`config.mk`:
```
export PLATFORM = ihp-sg13g2
export DESIGN_NAME = sipo_deser
export DESIGN_NICKNAME = d
export VERILOG_FILES = /design/src/rtl/sipo_deser.sv
export SDC_FILE = /design/constraint.sdc
export NUM_CORES = 1
export LEC_CHECK = 0
export BUFFER_PORTS_ARGS = -buffer_cell sg13g2_buf_2
export CORE_MARGIN = 22
export CORE_UTILIZATION = 26
export CTS_CLUSTER_SIZE = 7
export DETAILED_ROUTE_END_ITERATION = 7
export GPL_TIMING_DRIVEN = 0
export PLACE_DENSITY = 0.45
export SYNTH_ARGS = -nofsm -noshare
export SYNTH_HDL_FRONTEND = slang
export SYNTH_SLANG_ARGS = --single-unit
export TNS_END_PERCENT = 10
```
`constraint.sdc`:
```
create_clock -name CLK -period 1.88 [get_ports CLK]
set_input_delay 0.094 -clock CLK [delete_from_list [all_inputs] [get_ports CLK]]
set_output_delay 0.094 -clock CLK [all_outputs]
set_load 0.05 [all_outputs]
```
`src/rtl/sipo_deser.sv`:
```
// rtl/sipo_deser.sv - serial-in/parallel-out deserialiser with word framing and handshakes
module sipo_deser #(
    parameter int Insz     = 1,
    parameter int Outsz    = 32,
    parameter bit Msbfirst = 1'b1
) (
    input  logic             CLK,
    input  logic             RSTN,
    input  logic             CLEAR,
    input  logic             IN_VALID,
    output logic             IN_READY,
    input  logic [Insz-1:0]  IN,
    output logic             OUT_VALID,
    input  logic             OUT_READY,
    output logic [Outsz-1:0] OUT,
    output logic             PARTIAL
);

    localparam int Depth = Outsz / Insz;
    localparam int CntW  = (Depth > 1) ? $clog2(Depth) : 1;
    localparam logic [CntW-1:0] LastCnt = CntW'(Depth - 1);

    if ((Outsz % Insz) != 0 || Depth < 1) begin : g_bad_cfg
        $error("sipo_deser: Outsz must be a non-zero integer multiple of Insz");
    end

    logic [Outsz-1:0] sr_q, sr_d;
    logic [CntW-1:0]  cnt_q, cnt_d;
    logic [Outsz-1:0] hold_q, hold_d;
    logic             out_valid_q, out_valid_d;

    logic [Outsz-1:0] sr_shift;
    logic             last_beat;
    logic             in_ready;
    logic             accept;
    logic             consume;

    // Shift register contents after absorbing the current beat, in the configured order.
    if (Depth == 1) begin : g_shift_single
        always_comb sr_shift = IN;
    end else if (Msbfirst) begin : g_shift_msb
        always_comb sr_shift = {sr_q[Outsz-Insz-1:0], IN};
    end else begin : g_shift_lsb
        always_comb sr_shift = {IN, sr_q[Outsz-1:Insz]};
    end

    // Handshake decode: only the final beat of a word waits on an unconsumed held word.
    always_comb begin
        last_beat = (cnt_q == LastCnt);
        in_ready  = !out_valid_q || OUT_READY || !last_beat;
        accept    = IN_VALID && in_ready && !CLEAR;
        consume   = out_valid_q && OUT_READY;
    end

    // Next-state: assembly, final-beat hand-off to the holding register, abort on CLEAR.
    always_comb begin
        sr_d        = sr_q;
        cnt_d       = cnt_q;
        hold_d      = hold_q;
        out_valid_d = out_valid_q;

        if (consume) begin
            out_valid_d = 1'b0;
        end

        if (CLEAR) begin
            cnt_d = '0;
            sr_d  = '0;
        end else if (accept) begin
            sr_d = sr_shift;
            if (last_beat) begin
                cnt_d       = '0;
                hold_d      = sr_shift;
                out_valid_d = 1'b1;
            end else begin
                cnt_d = cnt_q + CntW'(1);
            end
        end
    end

    // State registers; reset discards any partial or held word immediately.
    always_ff @(posedge CLK or negedge RSTN) begin
        if (!RSTN) begin
            sr_q        <= '0;
            cnt_q       <= '0;
            hold_q      <= '0;
            out_valid_q <= 1'b0;
        end else begin
            sr_q        <= sr_d;
            cnt_q       <= cnt_d;
            hold_q      <= hold_d;
            out_valid_q <= out_valid_d;
        end
    end

    // Outputs come straight from registered state, except the ready path from OUT_READY.
    always_comb begin
        IN_READY  = in_ready;
        OUT_VALID = out_valid_q;
        OUT       = hold_q;
        PARTIAL   = (cnt_q != '0);
    end

endmodule

```
==> run summary, run 1 <==
TritonCTS built the clock tree. Input and output buffers added on the ports amount to 39. The count of standard-cell rows is 37, and the layout-stage area growth over the synthesis result is 25.06%. The synthesized design contains 69 register bits.

At the worst endpoint, the required time is 2.05 ns. The worst setup path is launched from a register. The first global-routing pass estimated 13730 um of wire. Across the VDD grid, the largest voltage drop is 0.007862 V. During I/O placement, the number of pins put on the boundary was 41. For the synthesized cell area, the log shows 5314 um^2. The run finished, with violations left. The overall overflow remaining after global route is 0.

With fillers left out, the area of the finished cells amounts to 6646 um^2. Setup violations remaining at the end of the flow were counted as 0. The share of final-layout standard cells stronger than drive strength 1 was 23.23%. The die boundary width is 187.0 um, and the count of distinct cell types in the synthesized netlist is 22. The largest net degree at the start of global routing is 17, and the post-CTS setup buffer count is 0. The run gives 294 as the number of nets in the layout.

The tools report the critical path startpoint as cnt_q[1]. For the total number of yosys warnings, the log shows 1. Global routing consumed, over all layers together, 3.732% of the routing resources. The CTS buffer count was 17. Data arrives at the worst endpoint at 1.83 ns. After filler insertion, the fill cell instance count of the layout stands at 1247. The run gives 0 as the number of pins exceeding their max-slew limit in the final report.

The number of antenna violations at the first check in global routing is 0, and the flip-flop and latch area is 3380 um^2. STA classifies the critical path endpoint as a register. The areal power density over the cells is 585.5 nW/um^2, and the share of synthesized area occupied by flip-flops and latches is 63.61%. The final critical path takes up 88.23% of the cycle.

The biggest cell delay along the critical path was 0.40 ns. The tools report the number of max-fanout violations in the final report as 1. Detailed routing inserted a total of 1719 vias.

The number of violations of the max-capacitance limit was 0. Dividing the detail-routed wire length by the instance count gives 29.80 um. The signal on the critical path passes through and3_2 > nand2_2 > nor4_2 > buf_8 > buf_1 > mux2_1.

Type of the worst min-delay path: in -> reg. The most used flip-flop cell after synthesis was dfrbpq_1. The initial detailed-routing violation count was 48.

The final reports fail on max-fanout violations. The number of global-route vias before repair is 2052, and the maximum clock insertion buffer count is 2. Based on the critical path, the design can be clocked at up to 0.6029 GHz. The run gives 26.65% as the starting utilization of the core area.

After detailed routing, the number of remaining DRC violations is 0. For the final antenna diode count, the log shows 0. The multi-input combinational cells in the finished layout cover a total of 1744 um^2.

Clock-pin slew was measured on the worst setup and hold paths at 0.03 ns. The clock tree synthesis step divided the H-tree into 4 levels. Most common cell after layout, fill and taps aside: dfrbpq_1. The logs give 6599 um for the detailed placement HPWL and 80.01% for the headroom to the max-slew limit. In this run the cell area measured after placement is 5821 um^2. The run gives 214 as the synthesized net count. Once detail routing completed, the nets flagged for antenna violations numbered 0. For the die area, the log shows 34960 um^2.

The leakage power of the design was 881.3 nW. The floorplan core area came out at 19940 um^2. After synthesis, the mean cell area works out to 25.55 um^2. Setup repair after global routing left no endpoint under its margin.

The time the worst path needs with I/O delays and setup came out at 1.659 ns. The routed design has 8852 um of wire. For the number of well taps, the log shows 0.

The worst register-to-register path begins at cnt_q[1]. The tools report the clock latency on the worst-skew pair as 0.29 ns. Post-detailed-route via-to-cell ratio: 5.788.

The tools report the cell count after synthesis as 208. In this run the worst path has a maximum fanout of 8. The root buffer selected by CTS was buf_8.

The run gives 69 as the clock sink total. After routing, the total negative slack on setup checks comes to 0 ns. The classification of the worst setup path is reg -> reg. Clock skew on the completed layout was measured at 0.003525 ns.

The final count of hold timing violations came out at 0. For this run, the detailed router's first-pass iteration total came to 4. The worst hold path begins at IN_VALID. The critical-path cell with the highest stage delay was nor4_2. At the pin with the least slew margin, the transition time is 0.5012 ns. In the layout the commonest cells are dfrbpq_1, mux2_1, buf_2.

Routability-driven placement finished with a final weighted congestion of 0.4714. From bottom edge to top edge, the die measures 187.0 um.
[cells in the mapped netlist, types with 3 or more instances]
library cell   n  area (um^2)
nand2b_1       3        27.22
buf_1          4        29.03
a21oi_1        5        45.36
buf_8          6        141.5
and2_1         3        27.22
mux2_1        61         1107
nor2b_1       33        299.4
dfrbpq_1      69         3380
o21ai_1        6        54.43
[routing by layer]
layer,track usage [%],routed length [um],up-vias
Metal3,6.589,4234,8
Metal4,0,17,0
Metal1,-,-,955
Metal2,8.534,4600,756
Metal5,0,0,-
[area by class of cell]
| class | instances | area share (%) |
|---|---|---|
| clock buffers | 17 | 11.27 |
| clock inverters | 11 | 0.9009 |
| multi-input cells | 126 | 26.24 |
| inverters | 2 | 0.1638 |
| flip-flops and latches | 69 | 50.86 |
| repair buffers | 61 | 7.862 |
| plain buffers | 11 | 2.703 |
[critical path, delay by kind of cell (launching register included)]
kind                   cells  cell delay [ns]
buffers and inverters      2             0.42
flip-flops                 1             0.23
multiplexers               1             0.22
AND/OR/NAND/NOR            3             0.67
[state kept, by name (all words and copies together) (netlist names)]
signal / flops
sr_q: 31
OUT_VALID: 1
cnt_q: 5
OUT: 32
[where the power goes]
part | total [mW] | internal [mW] | switching, mW
Combinational | 0.0880 | 0.0373 | 0.0507
Clock | 1.81 | 1.29 | 0.517
Sequential | 2.00 | 1.99 | 0.00352
[worst paths after layout]
kind	end	slack, ns	cells after the start
setup / recovery	OUT[1]	0.22	6
hold / removal	cnt_q[0]	0.03	3
hold reg to reg	OUT[28]	0.31	1
min in group asynchronous	sr_q[9]	0.27	3
setup reg to reg	OUT[1]	0.22	6
max in group asynchronous	sr_q[11]	1.04	5
[timing repair]
item,4_1_cts,5_1_grt
hold endpoints to repair,0,1
resized for setup,0,0
hold buffers,0,1
[logic make-up after synthesis]
logic type	Yosys count	share of synthesized area (%)
muxes	63	21.58
and+or+nand+nor	52	9.355
DFF	69	63.61
buffers and inverters	13	3.585
AOI/OAI and AO/OA	11	1.878
[stage by stage]
stage	worst slack [ns]	std cells	util, %	power, mW	hold WS (ns)
finish	0.2213	297	33.33	3.891	0.03447
global route	0.07021	297	33.33	3.997	0.04121
CTS	0.1579	296	33.25	3.931	0.005956
detailed placement	0.1651	268	29.19	2.104	0.3020
global placement	0.4641	247	28.43	2.095	0.2997
floorplan	0.5651	208	-	2.061	0.1910
Power figures use the tool's default switching activity.
==> inputs of run 2 (changes only) <==
- HOLD_SLACK_MARGIN: unset -> 0.05
- clock period: 1.88 -> 2.15 ns (I/O delays scaled with it)
==> run 2 against run 1 <==
Effect of this change: the flow still finishes with violations (max-fanout violations); clock skew is essentially flat; largest cell class unchanged; sequential cell count did not move; count of clock-buffer cells in the layout is the same.
==> run summary, run 2 (same netlist as run 1, synthesis figures left out) <==
Setup repair after global routing left no endpoint under its margin. The tools report the number of cells in the finished layout apart from fillers as 298 (was 297). The final antenna diode count was 0 (unchanged); the final count of hold timing violations was 0 (unchanged).

TritonCTS built the clock tree. The number of max-fanout violations in the final report came out at 1 (unchanged). The overall power is 3.404 mW (was 3.891 mW). Type of the worst min-delay path: in -> reg (unchanged). For the number of gates resized after cts, the log shows 0 (unchanged). The count of H-tree levels built during CTS was 4 (unchanged); the total routed wire length on the Metal2 layer was 4612 um (was 4600 um). The number of violations of the max-capacitance limit came out at 0 (unchanged). The run finished, with violations left. Metal3 wire length: 4232 um (was 4234 um). For the die area, the log shows 34960 um^2 (unchanged). The final hold slack came out at 0.05549 ns (was 0.03447 ns). The areal power density over the cells works out to 510.9 nW/um^2 (was 585.5 nW/um^2). The number of iterations in the first detailed-routing pass came out at 4 (unchanged). In the finished design, the share of the clock period the worst path needs comes to 78.02%. The number of port buffers is 39 (unchanged). The slack of the critical path is 0.4726 ns (was 0.2213 ns). The largest net degree at the start of global routing came out at 17 (unchanged). The logs give 268 (unchanged) for the number of cells in the design after placement and 13750 um (was 13730 um) for the wire length of the first global-routing pass. The tools report the root buffer selected by CTS as buf_8 (unchanged). The antenna violation net count after detailed routing came out at 0 (unchanged). The share of final-layout standard cells stronger than drive strength 1 was 23.15% (was 23.23%); the maximum achievable frequency was 0.5962 GHz. The minimum setup slack after placement is 0.4351 ns (was 0.1651 ns). Worst flop-to-flop path startpoint: cnt_q[1] (unchanged). The tools report the number of well taps as 0 (unchanged). The starting utilization of the core area came out at 26.65% (unchanged). For the total via count in the routed design, the log shows 1723 (was 1719). Most frequent cells in the layout: dfrbpq_1, mux2_1, buf_2 (unchanged). Slew of the pin with the lowest slew margin: 0.5093 ns (was 0.5012 ns). The maximum VDD drop is 0.006874 V (was 0.007862 V).

Kind of start point of the critical path: an input port (was a register). Violations in the final reports: max-fanout violations (unchanged). The required time of the critical path is 2.32 ns (was 2.05 ns). The headroom to the max-slew limit was 79.69% (was 80.01%). The number of design rule violations left after detail routing was 0 (unchanged); the CTS buffer count was 17 (unchanged).

The tools report the number of nets in the layout as 295 (was 294). Flip-flop count of the largest register after layout: 32 (unchanged). The worst clock skew was 0.003529 ns (was 0.003525 ns); the number of fillers in the final layout was 1247 (unchanged). The tools report the number of antenna violations at the first check in global routing as 0 (unchanged). The number of pins exceeding their max-slew limit in the final report was 0 (unchanged). The hold path startpoint was OUT_READY (was IN_VALID). The post-CTS setup buffer count was 0 (unchanged). The initial detailed-routing violation count is 42 (was 48). The die boundary width works out to 187.0 um (unchanged). The layout-stage area growth over the synthesis result works out to 25.37% (was 25.06%).

The wire length after detailed routing was 8858 um (was 8852 um). Classification of the worst setup path: in -> reg (was reg -> reg). The critical path capture point type is a register (unchanged). The count of standard-cell rows was 37 (unchanged). Total routing usage reported by global routing: 3.738% (was 3.732%).

The number of global-route vias before repair is 2061 (was 2052), and the wire length on Metal4 is 13 um (was 17 um). The tools report the leakage power of the design as 880.5 nW (was 881.3 nW). The post-detailed-route via-to-cell ratio is 5.782 (was 5.788). The tools report the clock sink total as 69 (unchanged). The maximum clock insertion buffer count is 2 (unchanged).

The most common cell after layout, fill and taps aside was dfrbpq_1 (unchanged). Data arrival at the endpoint of the critical path: 1.85 ns (was 1.83 ns). The vertical extent of the die is 187.0 um (unchanged). The run gives 6599 um (unchanged) as the detailed placement HPWL. The post-detailed-route wirelength per cell is 29.72 um (was 29.80 um). The floorplan core area is 19940 um^2 (unchanged), and the sum of negative setup slack is 0 ns (unchanged). The time the worst path needs with I/O delays and setup was 1.677 ns; the clock latency on the worst-skew pair was 0.29 ns (about the same). Overall overflow remaining after global route: 0 (unchanged). The global placement routability congestion was 0.4714 (unchanged); the clock-pin slew reported for the worst setup and hold paths after clock tree synthesis was 0.03 ns (about the same).

The run gives 0 (unchanged) as the number of failing setup endpoints in the final timing report. The total I/O pin count is 41 (unchanged). Critical path startpoint: IN_VALID (was cnt_q[1]).

Top fanout value on the critical path: 8 (unchanged).
==> run 2: changes by cell type in the layout (fill, tap and decap cells not counted), sizes merged <==
cell	previous run	this run
dlygate4sd3	1	2
==> run 2: final timing paths <==
path / to / slack [ns] / cells after the start
max in group asynchronous: sr_q[11] / 1.29 / 5
setup / recovery: OUT[1] / 0.47 / 8
min in group asynchronous: sr_q[9] / 0.29 / 3
hold / removal: OUT_VALID / 0.06 / 3
setup reg to reg: OUT[1] / 0.48 / 6
hold reg to reg: OUT[28] / 0.31 / 1
==> run 2: metrics by stage <==
stage                     instance area, um^2  util, %
final                                    6662    33.42
after global routing                     6662    33.42
after CTS                                6662    33.42
after detailed placement                 5821    29.19
after global placement                   5668    28.43
after floorplan                          5314        -
==> run 2: critical path: stages <==
cell           delay, ns
dlygate4sd3_1       0.35
buf_2               0.09
and3_2              0.17
nand2_2             0.08
nor4_2              0.41
buf_8               0.19
buf_1               0.23
mux2_1              0.22
==> run 2: cell type report <==
| class | count | area (um^2) | share of cell area, % |
|---|---|---|---|
| Clock buffer | 17 | 749.3 | 11.25 |
| Multi-Input combinational cell | 126 | 1744 | 26.17 |
| Sequential cell | 69 | 3380 | 50.74 |
| Timing Repair Buffer | 62 | 538.9 | 8.088 |
| Inverter | 2 | 10.89 | 0.1634 |
| Buffer | 11 | 179.6 | 2.696 |
| Clock inverter | 11 | 59.88 | 0.8987 |
==> run 2: power breakdown <==
| part | switching, mW | internal, mW |
|---|---|---|
| Clock | 0.452 | 1.13 |
| Sequential | 0.00308 | 1.74 |
| Combinational | 0.0446 | 0.0336 |
| Total | 0.500 | 2.90 |
==> run 2: repair_timing <==
action / CTS / global route
hold endpoints to repair: 2 / 0
hold buffers: 2 / 0
setup endpoints to repair: 0 / 0
==> run 2: metal layers <==
metal	GRT usage (%)	share of wire, %
Metal2	8.561	52
Metal3	6.589	48
Metal5	0	0
Metal4	0	0.15
==> inputs of run 3 (changes only) <==
- PLACE_DENSITY: 0.45 -> 0.46
- clock period: 2.15 -> 1.5 ns (I/O delays scaled with it)
==> run 3 against run 2 <==
Effect of this change: the flow still finishes with violations (max-fanout violations); cell count up 2.0%; sequential share of layout area down 0.61 points; total power up 44%; first-iteration DRC count up 19%; die area unchanged; worst setup slack worse by 0.34 ns; non-clock buffer count up 6; via count up 1.4%; critical endpoint is now OUT[8]; largest cell class unchanged.
==> run summary, run 3 (same netlist as run 1, synthesis figures left out) <==
The clock-pin slew reported for the worst setup and hold paths after clock tree synthesis works out to 0.03 ns (about the same). The cell family with the largest share of critical-path delay is simple AND/OR/NAND/NOR gates (was buffers and inverters). Classification of the worst setup path: reg -> reg (was in -> reg). The tools report the root buffer selected by CTS as buf_8 (unchanged).

The die boundary width was 187.0 um (unchanged). The run gives 90.02% (was 79.69%) as the headroom to the max-slew limit. The kind of start point of the critical path was a register (was an input port). The net switching share of the total power is 14.89% (was 14.69%). The number of violations of the max-capacitance limit was 0 (unchanged); the total I/O pin count was 41 (unchanged). The layout-stage area growth over the synthesis result was 26.90% (was 25.37%). The total routing usage reported by global routing was 3.861% (was 3.738%); the post-detailed-route via-to-cell ratio was 5.747 (was 5.782).

The run finished, with violations left. The final antenna diode count is 0 (unchanged), and the leakage power of the design is 873.9 nW (was 880.5 nW). The run gives 51.2% (was 51.3%) as the power share of the sequential group. Share of final-layout standard cells stronger than drive strength 1: 25.33% (was 23.15%). The count of standard-cell rows is 37 (unchanged), and the global placement routability congestion is 0.4873 (was 0.4714). The number of max-fanout violations in the final report was 1 (unchanged); the CTS buffer count was 17 (unchanged). The die area is 34960 um^2 (unchanged). Counting stages on the worst path, the most repeated cell is buf_8.

The maximum clock insertion buffer count is 2 (unchanged). Clock sink total: 69 (unchanged). Starting utilization of the core area: 26.65% (unchanged). The tools report the overall overflow remaining after global route as 0 (unchanged).

The logs give 0.1012 ns (was 0.05549 ns) for the final hold slack and 0 ns (unchanged) for the sum of negative setup slack. The worst path uses 91.06% of the clock period. The biggest cell delay along the critical path came out at 0.24 ns (was 0.41 ns). Type of the worst min-delay path: in -> async (was in -> reg).

The post-detailed-route wirelength per cell was 29.79 um (was 29.72 um); the number of fillers in the final layout was 1254 (was 1247). The logs give 1.67 ns (was 2.32 ns) for the required time of the critical path and 4.163 mW (was 2.903 mW) for the internal power. Areal power density over the cells: 725.5 nW/um^2 (was 510.9 nW/um^2). The tools report the wire length of the first global-routing pass as 14120 um (was 13750 um). The tools report the maximum achievable frequency as 0.7321 GHz. Critical-path cell with the highest stage delay: dfrbpq_1 (was nor4_2). The floorplan core area was 19940 um^2 (unchanged). Subtracting the final worst setup slack from the clock period gives 1.366 ns. For the number of design rule violations left after detail routing, the log shows 0 (unchanged).

Flip-flop count of the largest register after layout: 32 (unchanged). The net switching power was 0.7285 mW (was 0.5000 mW); the number of well taps was 0 (unchanged). Most frequent cells in the layout: dfrbpq_1, mux2_1, buf_2 (unchanged). The initial detailed-routing violation count came out at 50 (was 42). The logs give 0.004020 ns (was 0.003529 ns) for the worst clock skew and 0 (unchanged) for the number of antenna violations at the first check in global routing. Violations in the final reports: max-fanout violations (unchanged). The number of buffer and inverter stages on the critical path was 3 (was 4); the number of failing setup endpoints in the final timing report was 0 (unchanged). Count of H-tree levels built during CTS: 4 (unchanged). For the number of pins exceeding their max-slew limit in the final report, the log shows 0 (unchanged). Critical path capture point type: a register (unchanged). The run gives 1.54 ns (was 1.85 ns) as the data arrival at the endpoint of the critical path. The logs give 0.005943 V (was 0.006874 V) for the maximum VDD drop and 9055 um (was 8858 um) for the wire length after detailed routing. The run gives 301 (was 295) as the number of nets in the layout. The slew of the pin with the lowest slew margin came out at 0.2502 ns (was 0.5093 ns). Setup repair after global routing left no endpoint under its margin. Portion of total power attributed to combinational logic: 2.3% (about the same). The tools report the clock latency on the worst-skew pair as 0.29 ns (about the same). The number of port buffers came out at 39 (unchanged).

The logs give 0 (unchanged) for the antenna violation net count after detailed routing and 17 (unchanged) for the largest net degree at the start of global routing. The most common cell after layout, fill and taps aside was dfrbpq_1 (unchanged). For the total via count in the routed design, the log shows 1747 (was 1723). For the fraction of power consumed by the clock network, the log shows 46.5% (was 46.4%). The number of iterations in the first detailed-routing pass was 2 (was 4).

The final count of hold timing violations is 0 (unchanged), and the detailed placement HPWL is 6622 um (was 6599 um). TritonCTS built the clock tree. Vertical extent of the die: 187.0 um (unchanged).

Cell-by-cell trace of the critical path: and3_2 > nand2_2 > nor4_2 > buf_8 > buf_8 > buf_2 > mux2_1 (was dlygate4sd3_1 > buf_2 > and3_2 > nand2_2 > nor4_2 > buf_8 > buf_1 > mux2_1). The top fanout value on the critical path works out to 8 (unchanged). The number of global-route vias before repair is 2081 (was 2061).
-- run 3: cell type report --
type	count	area, um^2	share of cell area, %
Clock buffer	17	749.3	11.11
Sequential cell	69	3380	50.12
Multi-Input combinational cell	126	1744	25.85
Clock inverter	11	59.88	0.8878
Inverter	2	10.89	0.1614
Buffer	11	179.6	2.663
Timing Repair Buffer	68	620.5	9.201
-- run 3: power by group through the flow --
stage | Sequential, mW | Clock (mW) | Combinational, mW
5_1_grt | 2.50 | 2.41 | 0.125
4_1_cts | 2.50 | 2.32 | 0.118
3_5_place_dp | 2.53 | 0 | 0.112
6_report | 2.50 | 2.28 | 0.113
3_3_place_gp | 2.53 | 0 | 0.0990
2_1_floorplan | 2.53 | 0 | 0.0583
-- run 3: per-stage QoR --
stage | area [um^2] | worst slack, ns | power (mW) | cells | utilization, %
2_1_floorplan | 5314 | 0.1851 | 2.583 | 208 | -
3_3_place_gp | 5668 | 0.09933 | 2.626 | 247 | 28.43
3_5_place_dp | 5821 | -0.2211 | 2.637 | 268 | 29.19
4_1_cts | 6715 | 0.01755 | 4.940 | 301 | 33.68
5_1_grt | 6744 | 0.03731 | 5.037 | 304 | 33.82
6_report | 6744 | 0.1341 | 4.893 | 304 | 33.82
-- run 3: worst reg2reg max path, stage delays in order, from the launching register on --
cell      delay, ns
dfrbpq_1       0.24
and3_2         0.20
nand2_2        0.08
nor4_2         0.18
buf_8          0.13
buf_8          0.07
buf_2          0.15
mux2_1         0.19
-- run 3: worst paths after layout --
| check | from | endpoint | slack, ns | cells after the start |
|---|---|---|---|---|
| setup reg to reg | cnt_q[1] | OUT[8] | 0.13 | 7 |
| hold / removal | RSTN | sr_q[9] | 0.10 | 2 |
| hold reg to reg | sr_q[3] | OUT[4] | 0.31 | 1 |
| min in group CLK | CLEAR | sr_q[5] | 0.19 | 3 |
| setup / recovery | cnt_q[1] | OUT[8] | 0.13 | 7 |
| max in group asynchronous | RSTN | sr_q[6] | 0.83 | 4 |
-- run 3: what timing repair did --
action	CTS	global route
setup buffers	2	3
pin swaps	2	0
gates resized for setup	3	3
endpoints found under the setup margin	48	44
hold endpoints to repair	3	0
hold buffers	3	0
-- run 3: per-layer routing --
| metal | routed length (um) | GRT usage [%] |
|---|---|---|
| Metal4 | 0 | 0 |
| Metal2 | 4726 | 9.098 |
| Metal3 | 4328 | 6.609 |
| Metal5 | 0 | 0 |
